<file path="src/rtl/fft_bitrev_buffer.sv">
// Ping-pong frame buffer that replays natural-order frames in bit-reversed index order.
// Latency: frame's last sample accepted at edge E -> output index 0 valid after edge E+2.
// Backpressure: none; output cannot stall, and a sample arriving at a full bank is dropped and flags error.
module fft_bitrev_buffer #(
   parameter int N       = 8,
   parameter int LOG_N   = 3,
   parameter int X_WIDTH = 16,
   parameter int MWIDTH  = 1
) (
   input  logic                 clk,
   input  logic                 rst,
   input  logic [2*X_WIDTH-1:0] in_data,
   input  logic                 in_nd,
   input  logic [MWIDTH-1:0]    in_m,
   output logic [2*X_WIDTH-1:0] out_data,
   output logic                 out_nd,
   output logic [MWIDTH-1:0]    out_m,
   output logic                 first,
   output logic                 error
);

   typedef enum logic {IDLE, READ} rd_state_t;

   function automatic logic [LOG_N-1:0] bitrev(input logic [LOG_N-1:0] a);
      logic [LOG_N-1:0] r;
      for (int i = 0; i < LOG_N; i++) r[i] = a[LOG_N-1-i];
      return r;
   endfunction

   logic [2*X_WIDTH-1:0] mem_d [0:2*N-1];
   logic [MWIDTH-1:0]    mem_m [0:2*N-1];

   rd_state_t        state;
   logic [1:0]       full;
   logic [1:0]       full_nxt;
   logic             wr_bank;
   logic             rd_bank;
   logic [LOG_N-1:0] wr_addr;
   logic [LOG_N-1:0] rd_addr;
   logic             wr_en;
   logic             wr_last;
   logic             rd_en;
   logic             rd_last;
   logic [LOG_N:0]   rd_idx;

   assign wr_en   = in_nd && !full[wr_bank];
   assign wr_last = wr_en && (wr_addr == LOG_N'(N-1));
   assign rd_en   = (state == READ);
   assign rd_last = rd_en && (rd_addr == LOG_N'(N-1));
   assign rd_idx  = {rd_bank, bitrev(rd_addr)};

   // Write and read always act on different banks: a completing write needs
   // its bank empty, a finishing read needs its bank full.
   always_comb begin
      full_nxt = full;
      if (wr_last) full_nxt[wr_bank] = 1'b1;
      if (rd_last) full_nxt[rd_bank] = 1'b0;
   end

   always_ff @(posedge clk) begin
      if (wr_en) begin
         mem_d[{wr_bank, wr_addr}] <= in_data;
         mem_m[{wr_bank, wr_addr}] <= in_m;
      end
   end

   always_ff @(posedge clk or posedge rst) begin
      if (rst) begin
         state    <= IDLE;
         full     <= 2'b00;
         wr_bank  <= 1'b0;
         rd_bank  <= 1'b0;
         wr_addr  <= '0;
         rd_addr  <= '0;
         out_data <= '0;
         out_m    <= '0;
         out_nd   <= 1'b0;
         first    <= 1'b0;
         error    <= 1'b0;
      end else begin
         full <= full_nxt;
         if (in_nd && full[wr_bank]) error <= 1'b1;
         if (wr_en) begin
            wr_addr <= wr_addr + 1'b1;
            if (wr_last) wr_bank <= ~wr_bank;
         end

         out_nd <= rd_en;
         first  <= rd_en && (rd_addr == '0);
         if (rd_en) begin
            out_data <= mem_d[rd_idx];
            out_m    <= mem_m[rd_idx];
         end

         case (state)
            IDLE: begin
               rd_addr <= '0;
               if (full[rd_bank]) state <= READ;
            end
            READ: begin
               rd_addr <= rd_addr + 1'b1;
               if (rd_last) begin
                  rd_bank <= ~rd_bank;
                  // Includes a frame completing on this same edge, so frames chain gap-free.
                  if (!full_nxt[~rd_bank]) state <= IDLE;
               end
            end
            default: state <= IDLE;
         endcase
      end
   end

endmodule

</file>
<file path="config.mk">
export PLATFORM = ihp-sg13g2
export DESIGN_NAME = fft_bitrev_buffer
export DESIGN_NICKNAME = d
export VERILOG_FILES = /design/src/rtl/fft_bitrev_buffer.sv
export SDC_FILE = /design/constraint.sdc
export NUM_CORES = 1
export LEC_CHECK = 0
export BUFFER_PORTS_ARGS = -buffer_cell sg13g2_buf_2
export CORE_ASPECT_RATIO = 0.75
export CORE_MARGIN = 25
export CORE_UTILIZATION = 40
export CTS_CLUSTER_DIAMETER = 150
export DETAILED_ROUTE_END_ITERATION = 16
export GPL_ROUTABILITY_DRIVEN = 0
export PLACE_DENSITY = 0.63
export SLEW_MARGIN = 20
export SYNTH_ARGS = -nofsm -noshare
export SYNTH_HDL_FRONTEND = slang
export SYNTH_SLANG_ARGS = --single-unit
</file>
<file path="constraint.sdc">
create_clock -name clk -period 4.05 [get_ports clk]
set_input_delay 1.215 -clock clk [delete_from_list [all_inputs] [get_ports clk]]
set_output_delay 1.215 -clock clk [all_outputs]
set_load 0.01 [all_outputs]
</file>
# Yosys cells after proc, flatten, opt, wreduce, memory -nomap -nowiden
# Memories as Yosys holds them, arrays and structs flattened. A register that Yosys moved wholly into a read port is not among the register bits.
# Cells that the tools add are included.
# W data, S select, Z words.
# totals
output_inout_bits,36
wordCells,56
ramBits,528
mem_bits_ro,0
in_bits,36
latchBits,0
reg_bits,14
mem_count,2
# classes
eq_ne,2
multipliers,0
n_bitwise,6
shifts,0
muxes,19
reduce_logical,11
n_lt_le_gt_ge,5
n_div,0
n_addsub,2
# memory_table
name,depth,word_bits,rd,rd_ports_with_merged_regs,write_ports,line,source
mem_d,16,32,1,1,1,30,logic [2*X_WIDTH-1:0] mem_d [0:2*N-1];
mem_m,16,1,1,1,1,31,logic [MWIDTH-1:0] mem_m [0:2*N-1];
# ops
op,n
$mux W1,13
$logic_and A1 B1 Y1,7
$add A3 B1 Y3 const B,2
$eq A3 B3 Y1 const B,2
$lt A1 B2 Y1 const B,3
$pmux W3 S2,1
$mux W2,2
$reduce_and A2 Y1,2
$logic_not A3 Y1,1
$not A1 Y1,3
$and A2 B2 Y2,1
$demux W1 S1,2
$ge A1 B1 Y1 const B,2
$not A2 Y2,1
$or A2 B2 Y2,1
$pmux W1 S2,1
$logic_not A1 Y1,1

# Longest topological paths before layout
# Gate-level depths: netlist of run 1.
# logic_depth
depth_word,13
ltp_mapped,10
ltp_nobuf,5

# Least setup slack after synthesis of run 1
# OpenSTA, ideal clock, no wires.
# synth_path
path_type,input port to flip-flop
start,input in_nd
end,memory mem_d[13][10] (netlist bit)
path_slack_ns,1.945
arrival_ns,1.987
setup_time_ns,0.118
n_path_buf,3
path_stages,8
t_required_ns,3.932
cell_sequence,inv_1 nor2_2 and3_2 buf_8 nand3_1 buf_8 buf_16 mux2_1
# synth_between
elab_chain_cells,3
# synth_lines
item,line,source
start: declaration,13,"input logic in_nd,"
$logic_and A1 B1 Y1,46,assign wr_en = in_nd && !full[wr_bank];
$mux W1,61,if (wr_en) begin
$mux W1 (implied by the code),62,"mem_d[{wr_bank, wr_addr}] <= in_data;"
end: declaration,30,
# No other way between the ends.

# Final worst setup path of run 1
# layout_path
start,input in_nd
end,memory mem_d[3][15] (netlist bit)
# Same word-level chain as after synthesis.

==> results.json, run 1 <==
{
  "setup_viol": 0,
  "synth_top_area_frac": 0.585,
  "tightest_slew_ns": 0.593,
  "antenna_left": 0,
  "ctsResizeCount": 0,
  "p_sw_frac": 0.217,
  "final_util": 0.472,
  "crit_chain": "buf_2 > nand3_1 > or2_1 > nor2b_1 > buf_2 > mux2_1",
  "clock_sinks": 575,
  "nets": 2643,
  "p_total_mw": 23.1,
  "clk_latency_ns": 0.33,
  "p_int_mw": 18.1,
  "syn_inst": 1884,
  "yosys.area.top_type": "dfrbpq_1",
  "holdCritStartpoint": "error",
  "whs_endpoint": "error",
  "crit_slowest_cell": "nor2b_1",
  "hp-class": "reg2reg",
  "tapCellCount": 0,
  "fillers": 6501,
  "grt_pass1_wl_mm": 139,
  "cts_hold_buf": 0,
  "remaining_drc_errors": 0,
  "min_period_ns": 2.51,
  "yosysWarnings": 1,
  "end_kind": "flop",
  "yosysUniqueCellTypes": 31,
  "rows": 79,
  "seq_area_frac_synth": 0.585,
  "start_util": 0.403,
  "rr_worst_depth": 6,
  "cts_buffers": 89,
  "drtPass1Iterations": 5,
  "fin_crit_sh": 0.619,
  "io_buffers": 71,
  "drv_cap": 0,
  "wl_metal3_mm": 44.7,
  "violations": "fanout limit",
  "slowest_delay_ns": 0.47,
  "die_area_sq_um": 158000,
  "finalMaxSlewViolations": 0,
  "arrival_ns": 2.72,
  "antenna_cells": 0,
  "core_area_sq_um": 120000,
  "cts_setup_buffers": 0,
  "wl_metal2_mm": 47.7,
  "fin_hold_ws_ns": 0.302,
  "seq_power_share": 0.533,
  "status": "finished, violations left",
  "p_leak_nw": 4360,
  "dp_hpwl_mm": 69.1,
  "grt_max_degree": 17,
  "cts-root-buf": "buf_16",
  "wl_per_cell_microns": 35.7,
  "fin_worst_skew_ns": 0.00865,
  "max-slew-margin-rel": 0.763,
  "grt-ovfl-total": 0,
  "vias": 15700,
  "die_h_microns": 351,
  "cpMostUsedCell": "buf_2",
  "cts_tree": "done",
  "path_class": "in2reg",
  "chipWidth_microns": 451,
  "p_comb_frac": 0.241,
  "cp.required_ns": 4.26,
  "r2r_end": "out_data[7]",
  "synth_area_per_cell_sq_um": 25.6,
  "tns_ns": 0,
  "num_io_pins": 72,
  "rrSetupSlack_ns": 1.89,
  "final-hold-violation-count": 0,
  "antenna_found_initial": 0,
  "ys_seq_elements": 575,
  "dr_wl_metal4_microns": 866,
  "min_path_cells": 1,
  "vdd_drop_max_v": 0.0102,
  "area_growth_pct": 17.0,
  "final_cell_mix": "575 x dfrbpq_1, 574 x mux2_1, 528 x tiehi",
  "clkPwrFrac": 0.226,
  "layout_commonest_cell": "dfrbpq_1",
  "syn_area_sq_um": 48200,
  "synth_area_leaders": "dfrbpq_1 58%, mux2_1 22%, mux4_1 6.4%",
  "p_switching_mw": 5.02,
  "fmax_mhz": 399,
  "cts_buffer_depth": 3,
  "cts.clk_slew.worst_paths_ns": 0.02,
  "path_max_fanout": 8,
  "vias_per_cell": 5.99,
  "drive_gt1_frac": 0.0696,
  "gr-usage-all-layers": 0.0764,
  "drt-initial-drc-count": 671,
  "crit-reg2reg-launch": "rd_addr[0]",
  "grt_pass1_vias": 17500,
  "grt_setup_unrepaired": "false",
  "p_per_area_nw_per_um2": 409,
  "fanout_violations": 1,
  "h-tree-depth": 4,
  "routed_wl_mm": 93.3,
  "worstSetupStartpointType": "primary input"
}
[critical path: cells and delay by family]
| family | cells | cell delay [ns] |
|---|---|---|
| buffers and inverters | 2 | 0.45 |
| muxes | 1 | 0.22 |
| and+or+nand+nor | 3 | 0.82 |
[final cells by class]
type / count / area (sq um) / share of cell area
Tie cell: 528 / 3830 / 0.0680
Clock buffer: 97 / 4400 / 0.0780
Inverter: 7 / 39.9 / 0.000708
Clock inverter: 1 / 5.44 / 0.0000966
Multi-Input combinational cell: 1092 / 17500 / 0.310
Sequential cell: 575 / 28200 / 0.500
Timing Repair Buffer: 314 / 2430 / 0.0431
[kinds of logic after synthesis]
kind of cell / synth area share
xor gates and xnor gates: 0.00120
buffers and inverters: 0.0522
DFF: 0.585
other: 0.000151
and+or+nand+nor: 0.0510
AOI/OAI and AO/OA: 0.0307
muxes: 0.280
[how the worst max path moves through the flow]
stage | cells past startpoint | slack [ns] | to | start
floorplan | 1 | 1.81 | error | rst
global placement | 8 | 1.19 | mem_d[6][14] | in_nd
detailed placement | 6 | 1.18 | mem_d[11][13] | in_nd
CTS | 6 | 1.57 | mem_d[11][13] | in_nd
global route | 6 | 1.46 | mem_d[11][13] | in_nd
finish | 6 | 1.54 | mem_d[3][15] | in_nd
[power groups by stage]
stage          registers, mW  clock network, mW  logic, mW
2_1_floorplan           12.0                  0       4.48
3_3_place_gp            12.3                  0       5.50
3_5_place_dp            12.4                  0       5.57
4_1_cts                 12.3               5.25       5.63
5_1_grt                 12.5               5.45       6.09
6_report                12.3               5.22       5.57
[flip-flops by register name (all words and copies together), names as in the netlist]
register / flops
mem_m: 16
out_data: 32
wr_addr: 3
rd_bank: 1
rd_addr: 3
out_m: 1
full: 2
error: 1
first: 1
mem_d: 512
out_nd: 1
wr_bank: 1
rd_en: 1
[metrics by stage]
stage	area, sq um	instances	setup slack (ns)
after global placement	52000	2516	1.19
after global routing	56400	2614	1.46
final	56400	2614	1.54
after detailed placement	52000	2516	1.18
after floorplan	52000	2411	1.81
after CTS	56400	2614	1.57
[layer usage]
layer   GRT usage  vias to the layer above  part of all wire
Metal5          0                        -                 0
Metal4          0                        0            0.0093
Metal3      0.135                      141              0.48
Metal2      0.174                     7325              0.51
Metal1          -                     8201                 -
[synthesized netlist by cell type]
| library cell | number |
|---|---|
| a21o_1 | 1 |
| a21oi_1 | 14 |
| a221oi_1 | 1 |
| a22oi_1 | 42 |
| and2_1 | 3 |
| and3_2 | 1 |
| buf_1 | 102 |
| buf_16 | 4 |
| buf_2 | 48 |
| buf_4 | 20 |
| buf_8 | 35 |
| dfrbpq_1 | 575 |
| inv_1 | 6 |
| inv_2 | 1 |
| mux2_1 | 574 |
| mux4_1 | 81 |
| nand2_1 | 62 |
| nand2b_1 | 102 |
| nand3_1 | 44 |
| nand4_1 | 21 |
| nor2_1 | 12 |
| nor2_2 | 1 |
| nor2b_1 | 5 |
| nor3_1 | 2 |
| nor3_2 | 2 |
| nor4_1 | 1 |
| o21ai_1 | 96 |
| or2_1 | 23 |
| tiehi | 1 |
| xnor2_1 | 3 |
| xor2_1 | 1 |
No activity file was read; power rests on OpenSTA's default activity.
==> run 2: changes to the inputs <==
clock period = 2.45 ns   (was 4.05 ns; I/O delays follow)
==> run 2 against run 1 <==
  * The run still ends with fanout limit unresolved
  * Wire length up 1.2%
  * Critical path depth unchanged
  * Die area unchanged
  * Flip-flop and latch count unchanged
  * Worst setup slack worse by 0.89 ns
  * Highest routed layer is now Metal5
==> results.json, run 2 (same netlist as run 1, synthesis figures left out) <==
{
  "drv_cap": 0,
  "dp_slack_ns": 0.307,
  "grt_max_degree": 17,
  "cts_buffer_depth": 3,
  "die_area_sq_um": 158000,
  "antenna_left": 0,
  "cts_hold_buf": 0,
  "final_util": 0.475,
  "fin_area_sq_um": 56800,
  "wl_per_cell_microns": 35.7,
  "cp.required_ns": 2.65,
  "final-hold-violation-count": 0,
  "largest_register_ffs": 512,
  "start_util": 0.403,
  "gr-usage-all-layers": 0.0775,
  "cts_tree": "done",
  "vias_per_cell": 5.98,
  "grt_pass1_vias": 17600,
  "fin_worst_skew_ns": 0.0105,
  "drtPass1Iterations": 5,
  "chipWidth_microns": 451,
  "finalWorstSetupSlack_ns": 0.653,
  "tapCellCount": 0,
  "fin_hold_ws_ns": 0.314,
  "p_per_area_nw_per_um2": 674,
  "num_io_pins": 72,
  "regMostFlops": "mem_d",
  "hp-class": "reg2reg",
  "p_total_mw": 38.3,
  "grt_pass1_wl_mm": 140,
  "max-slew-margin-rel": 0.730,
  "fin_crit_sh": 0.734,
  "worstSetupStartpointType": "flop",
  "io_buffers": 71,
  "final_cell_mix": "575 x dfrbpq_1, 574 x mux2_1, 528 x tiehi",
  "min_period_ns": 1.80,
  "vias": 15800,
  "wl_metal3_mm": 45.2,
  "fanout_violations": 1,
  "cts_setup_buffers": 0,
  "die_h_microns": 351,
  "tightest_slew_ns": 0.677,
  "antenna_found_initial": 0,
  "arrival_ns": 2.00,
  "remaining_drc_errors": 0,
  "fin_cells": 2641,
  "drive_gt1_frac": 0.0822,
  "violations": "fanout limit",
  "reg.largest.list": "mem_d (512), out_data (32), mem_m (16)",
  "cts_buffers": 89,
  "path_max_fanout": 8,
  "cts.clk_slew.worst_paths_ns": 0.03,
  "placed_area_sq_um": 52400,
  "ctsResizeCount": 0,
  "antenna_cells": 0,
  "finalMaxSlewViolations": 0,
  "cts-root-buf": "buf_16",
  "clock_sinks": 575,
  "grt-ovfl-total": 0,
  "end_kind": "flop",
  "path_class": "reg2reg",
  "area_growth_pct": 17.8,
  "status": "finished, violations left",
  "p_leak_nw": 4340,
  "setup_viol": 0,
  "dr_wl_metal4_mm": 1.10,
  "dp_cells": 2543,
  "drt-initial-drc-count": 674,
  "grt_setup_unrepaired": "false",
  "rows": 79,
  "clk_latency_ns": 0.33,
  "tns_ns": 0,
  "layout_commonest_cell": "dfrbpq_1",
  "fmax_mhz": 556,
  "dp_hpwl_mm": 69.0,
  "wl_metal2_mm": 48.1,
  "core_area_sq_um": 120000,
  "h-tree-depth": 4,
  "nets": 2670,
  "routed_wl_mm": 94.4,
  "vdd_drop_max_v": 0.0143
}
-- run 2: area by class of cell --
| class | instances | area, sq um |
|---|---|---|
| Clock buffer | 97 | 4400 |
| Clock inverter | 1 | 5.44 |
| Fill cell | 6442 | 62800 |
| Inverter | 7 | 39.9 |
| Multi-Input combinational cell | 1092 | 17500 |
| Sequential cell | 575 | 28200 |
| Tie cell | 528 | 3830 |
| Timing Repair Buffer | 341 | 2820 |
-- run 2: critical path, cell delays in order, from the launching register on --
cell	delay, ns
dfrbpq_1	0.25
buf_1	0.24
nor2_1	0.56
buf_1	0.34
a22oi_1	0.11
nand4_1	0.08
nand3_1	0.09
-- run 2: power by group --
part	internal, mW	switching (mW)
Combinational	5.45	3.85
Clock	5.75	2.90
Sequential	18.7	1.58
-- run 2: path summary, 6_finish.rpt --
path | startpoint | endpoint | slack, ns | cells past startpoint
min reg2reg | mem_d[8][16] | mem_d[8][16] | 0.31 | 1
max in group asynchronous | rst | out_data[6] | 1.08 | 4
max | rd_addr[0] | out_data[18] | 0.65 | 6
min in group asynchronous | rst | first | 0.91 | 2
min | mem_d[8][16] | mem_d[8][16] | 0.31 | 1
max reg2reg | rd_addr[0] | out_data[18] | 0.65 | 6
-- run 2: routing by layer --
layer	GRT usage	share of wire
Metal2	0.177	0.51
Metal4	0.00112	0.012
Metal3	0.136	0.48
Metal5	0	0.000085
==> run 3: changes to the inputs <==
ABC_AREA = 1   (was default)
clock period = 1.7 ns   (was 2.45 ns; I/O delays follow)
==> run 3 against run 2 <==
  * The flow still finishes with violations (fanout limit)
  * Worst setup slack lost 0.53 ns
  * Sequential power grew 38%
  * Synthesized cell count grew 78%
  * Combinational power grew 58%
  * Final cell count grew 61%
  * Flip-flop and latch count is the same
  * Via count grew 48%
  * Count of clock-buffer cells in the layout is the same
  * Global-route usage grew 0.73 points
  * Clock power grew 45%
  * First-iteration DRC count grew 52%
  * Critical path type unchanged
==> results.json, run 3 <==
{
  "regMostFlops": "mem_d",
  "yosysWarnings": 1,
  "syn_inst": 3350,
  "setup_viol": 0,
  "syn_area_sq_um": 51000,
  "die_h_microns": 359,
  "yosys.area.top_type": "dfrbpq_1",
  "chipWidth_microns": 462,
  "routed_wl_mm": 110,
  "cts.clk_slew.worst_paths_ns": 0.02,
  "cp.required_ns": 1.90,
  "fin_area_sq_um": 61400,
  "cts_buffer_depth": 3,
  "wl_per_cell_microns": 25.7,
  "die_area_sq_um": 166000,
  "clk_latency_ns": 0.35,
  "seq_area_frac_synth": 0.552,
  "synthSimpleGateAreaFrac": 0.266,
  "synth.area.mux_share": 0,
  "synth_area_per_cell_sq_um": 15.2,
  "end_kind": "flop",
  "vias": 23300,
  "cts_buffers": 89,
  "worstSetupStartpointType": "flop",
  "p_switching_mw": 15.0,
  "synth_compound_area_frac": 0.105,
  "grt_setup_unrepaired": "false",
  "yosysMostFrequentCell": "nand2_1",
  "fmax_mhz": 632,
  "yosysUniqueCellTypes": 21,
  "antenna_left": 0,
  "p_int_mw": 40.2,
  "hp-class": "reg2reg",
  "grt_pass1_vias": 23800,
  "grt-ovfl-total": 0,
  "arrival_ns": 1.78,
  "layout_commonest_cell": "nand2_1",
  "final-hold-violation-count": 0,
  "dp_cells": 4163,
  "fanout_violations": 1,
  "drtPass1Iterations": 5,
  "grt_max_degree": 17,
  "vias_per_cell": 5.47,
  "cts-root-buf": "buf_16",
  "min_period_ns": 1.58,
  "area_growth_pct": 20.3,
  "finalWorstSetupSlack_ns": 0.118,
  "cts_setup_buffers": 0,
  "synth_area_leaders": "dfrbpq_1 55%, nand2_1 17%, o21ai_1 9.5%",
  "vdd_drop_max_v": 0.0560,
  "fin_cells": 4261,
  "synthXorXnorAreaFrac": 0.000853,
  "rows": 81,
  "p_sw_frac": 0.272,
  "p_per_area_nw_per_um2": 900,
  "finalMaxSlewViolations": 0,
  "status": "finished, violations left",
  "max-slew-margin-rel": 0.860,
  "largest_register_ffs": 512,
  "synth_top_area_frac": 0.552,
  "dr_wl_metal4_mm": 1.98,
  "synth_comb_area_leader": "simple AND/OR/NAND/NOR gates",
  "violations": "fanout limit",
  "antenna_found_initial": 0,
  "start_util": 0.405,
  "clkPwrFrac": 0.227,
  "ctsResizeCount": 0,
  "antenna_cells": 0,
  "tightest_slew_ns": 0.350,
  "p_leak_nw": 4360,
  "drv_cap": 0,
  "drive_gt1_frac": 0.0812,
  "cts_hold_buf": 0,
  "num_io_pins": 72,
  "remaining_drc_errors": 0,
  "dp_hpwl_mm": 82.8,
  "placed_area_sq_um": 57000,
  "fin_crit_sh": 0.931,
  "ys_seq_elements": 575,
  "synthTopCellsByCount": "1,204 x nand2_1, 575 x dfrbpq_1, 532 x o21ai_1",
  "path_max_fanout": 8,
  "p_comb_frac": 0.267,
  "core_area_sq_um": 126000,
  "fin_worst_skew_ns": 0.0175,
  "ys.flop_type": "dfrbpq_1",
  "io_buffers": 71,
  "cts_tree": "done",
  "wl_metal2_mm": 53.1,
  "drt-initial-drc-count": 1023,
  "tapCellCount": 0,
  "path_class": "reg2reg",
  "reg.largest.list": "mem_d (512), out_data (32), mem_m (16)",
  "nets": 4290,
  "dp_slack_ns": -0.0813,
  "final_cell_mix": "1,204 x nand2_1, 575 x dfrbpq_1, 532 x o21ai_1",
  "grt_pass1_wl_mm": 166,
  "gr-usage-all-layers": 0.0848,
  "clock_sinks": 575,
  "h-tree-depth": 4,
  "seq_power_share": 0.507,
  "final_util": 0.487,
  "wl_metal3_mm": 54.5
}
-- run 3: cell count changes in the layout (fill, tap and decap cells not counted), sizes merged, moves of 23 or more --
cell,delta
a21oi,+43
a22oi,-42
buf,+218
inv,+175
mux2,-574
mux4,-81
nand2,+1156
nand3,+256
nand3b,+27
nor2,+32
o21ai,+436
or2,-23
-- run 3: metal layers --
layer	vias to the layer above	track usage	part of all wire
Metal3	296	0.154	0.50
Metal1	12500	-	-
Metal5	-	0	0.00020
Metal2	10500	0.188	0.48
Metal4	6	0	0.018
-- run 3: critical path: stages (launching register included) --
cell and delay, ns:
dfrbpq_1 0.24, nand2_1 0.08, o21ai_1 0.05, nand2_1 0.07, buf_2 0.13, nor3_2 0.20
nand2_2 0.22, buf_4 0.16, buf_1 0.16, o21ai_1 0.13
-- run 3: path summary, 6_finish.rpt --
path                         startpoint           end  slack [ns]  depth (start not counted)
max                             wr_bank     mem_m[10]        0.12                          9
min                        mem_d[4][25]  mem_d[4][25]        0.28                          2
max reg2reg                     wr_bank     mem_m[10]        0.12                          9
min reg2reg                mem_d[4][25]  mem_d[4][25]        0.28                          2
max in group asynchronous           rst  out_data[15]        0.77                          4
min in group asynchronous           rst   out_data[0]        0.65                          2
-- run 3: cell families (layout without fill, tap and decap cells) --
family	after synthesis	count (layout)
compound gates	589	589
flops	575	575
xor+xnor	3	3
buf+inv	455	839
simple gates	1727	1727
other cells	1	528
-- run 3: through the flow --
step / hold slack (ns) / total power [mW] / TNS, ns
final: 0.283 / 55.2 / 0
after global routing: 0.293 / 58.1 / 0
after CTS: 0.287 / 55.3 / 0
after detailed placement: 0.278 / 42.8 / -1.25
after global placement: 0.274 / 42.5 / -1.04
after floorplan: 0.191 / 37.4 / 0
-- run 3: power groups by stage --
stage | registers [mW] | logic (mW) | clock network (mW)
after global placement | 28.1 | 14.4 | 0
after CTS | 28.0 | 14.8 | 12.6
final | 28.0 | 14.7 | 12.5
after floorplan | 27.5 | 9.89 | 0
after detailed placement | 28.1 | 14.7 | 0
after global routing | 28.4 | 16.7 | 13.1
-- run 3: cell type report --
type / instances / area [sq um]
clock buffer: 97 / 4400
clock inverter: 1 / 5.44
tie: 528 / 3830
timing repair buffer: 559 / 5030
multi-input combinational: 2319 / 18900
inverter: 182 / 992
fill: 7431 / 64700
sequential: 575 / 28200
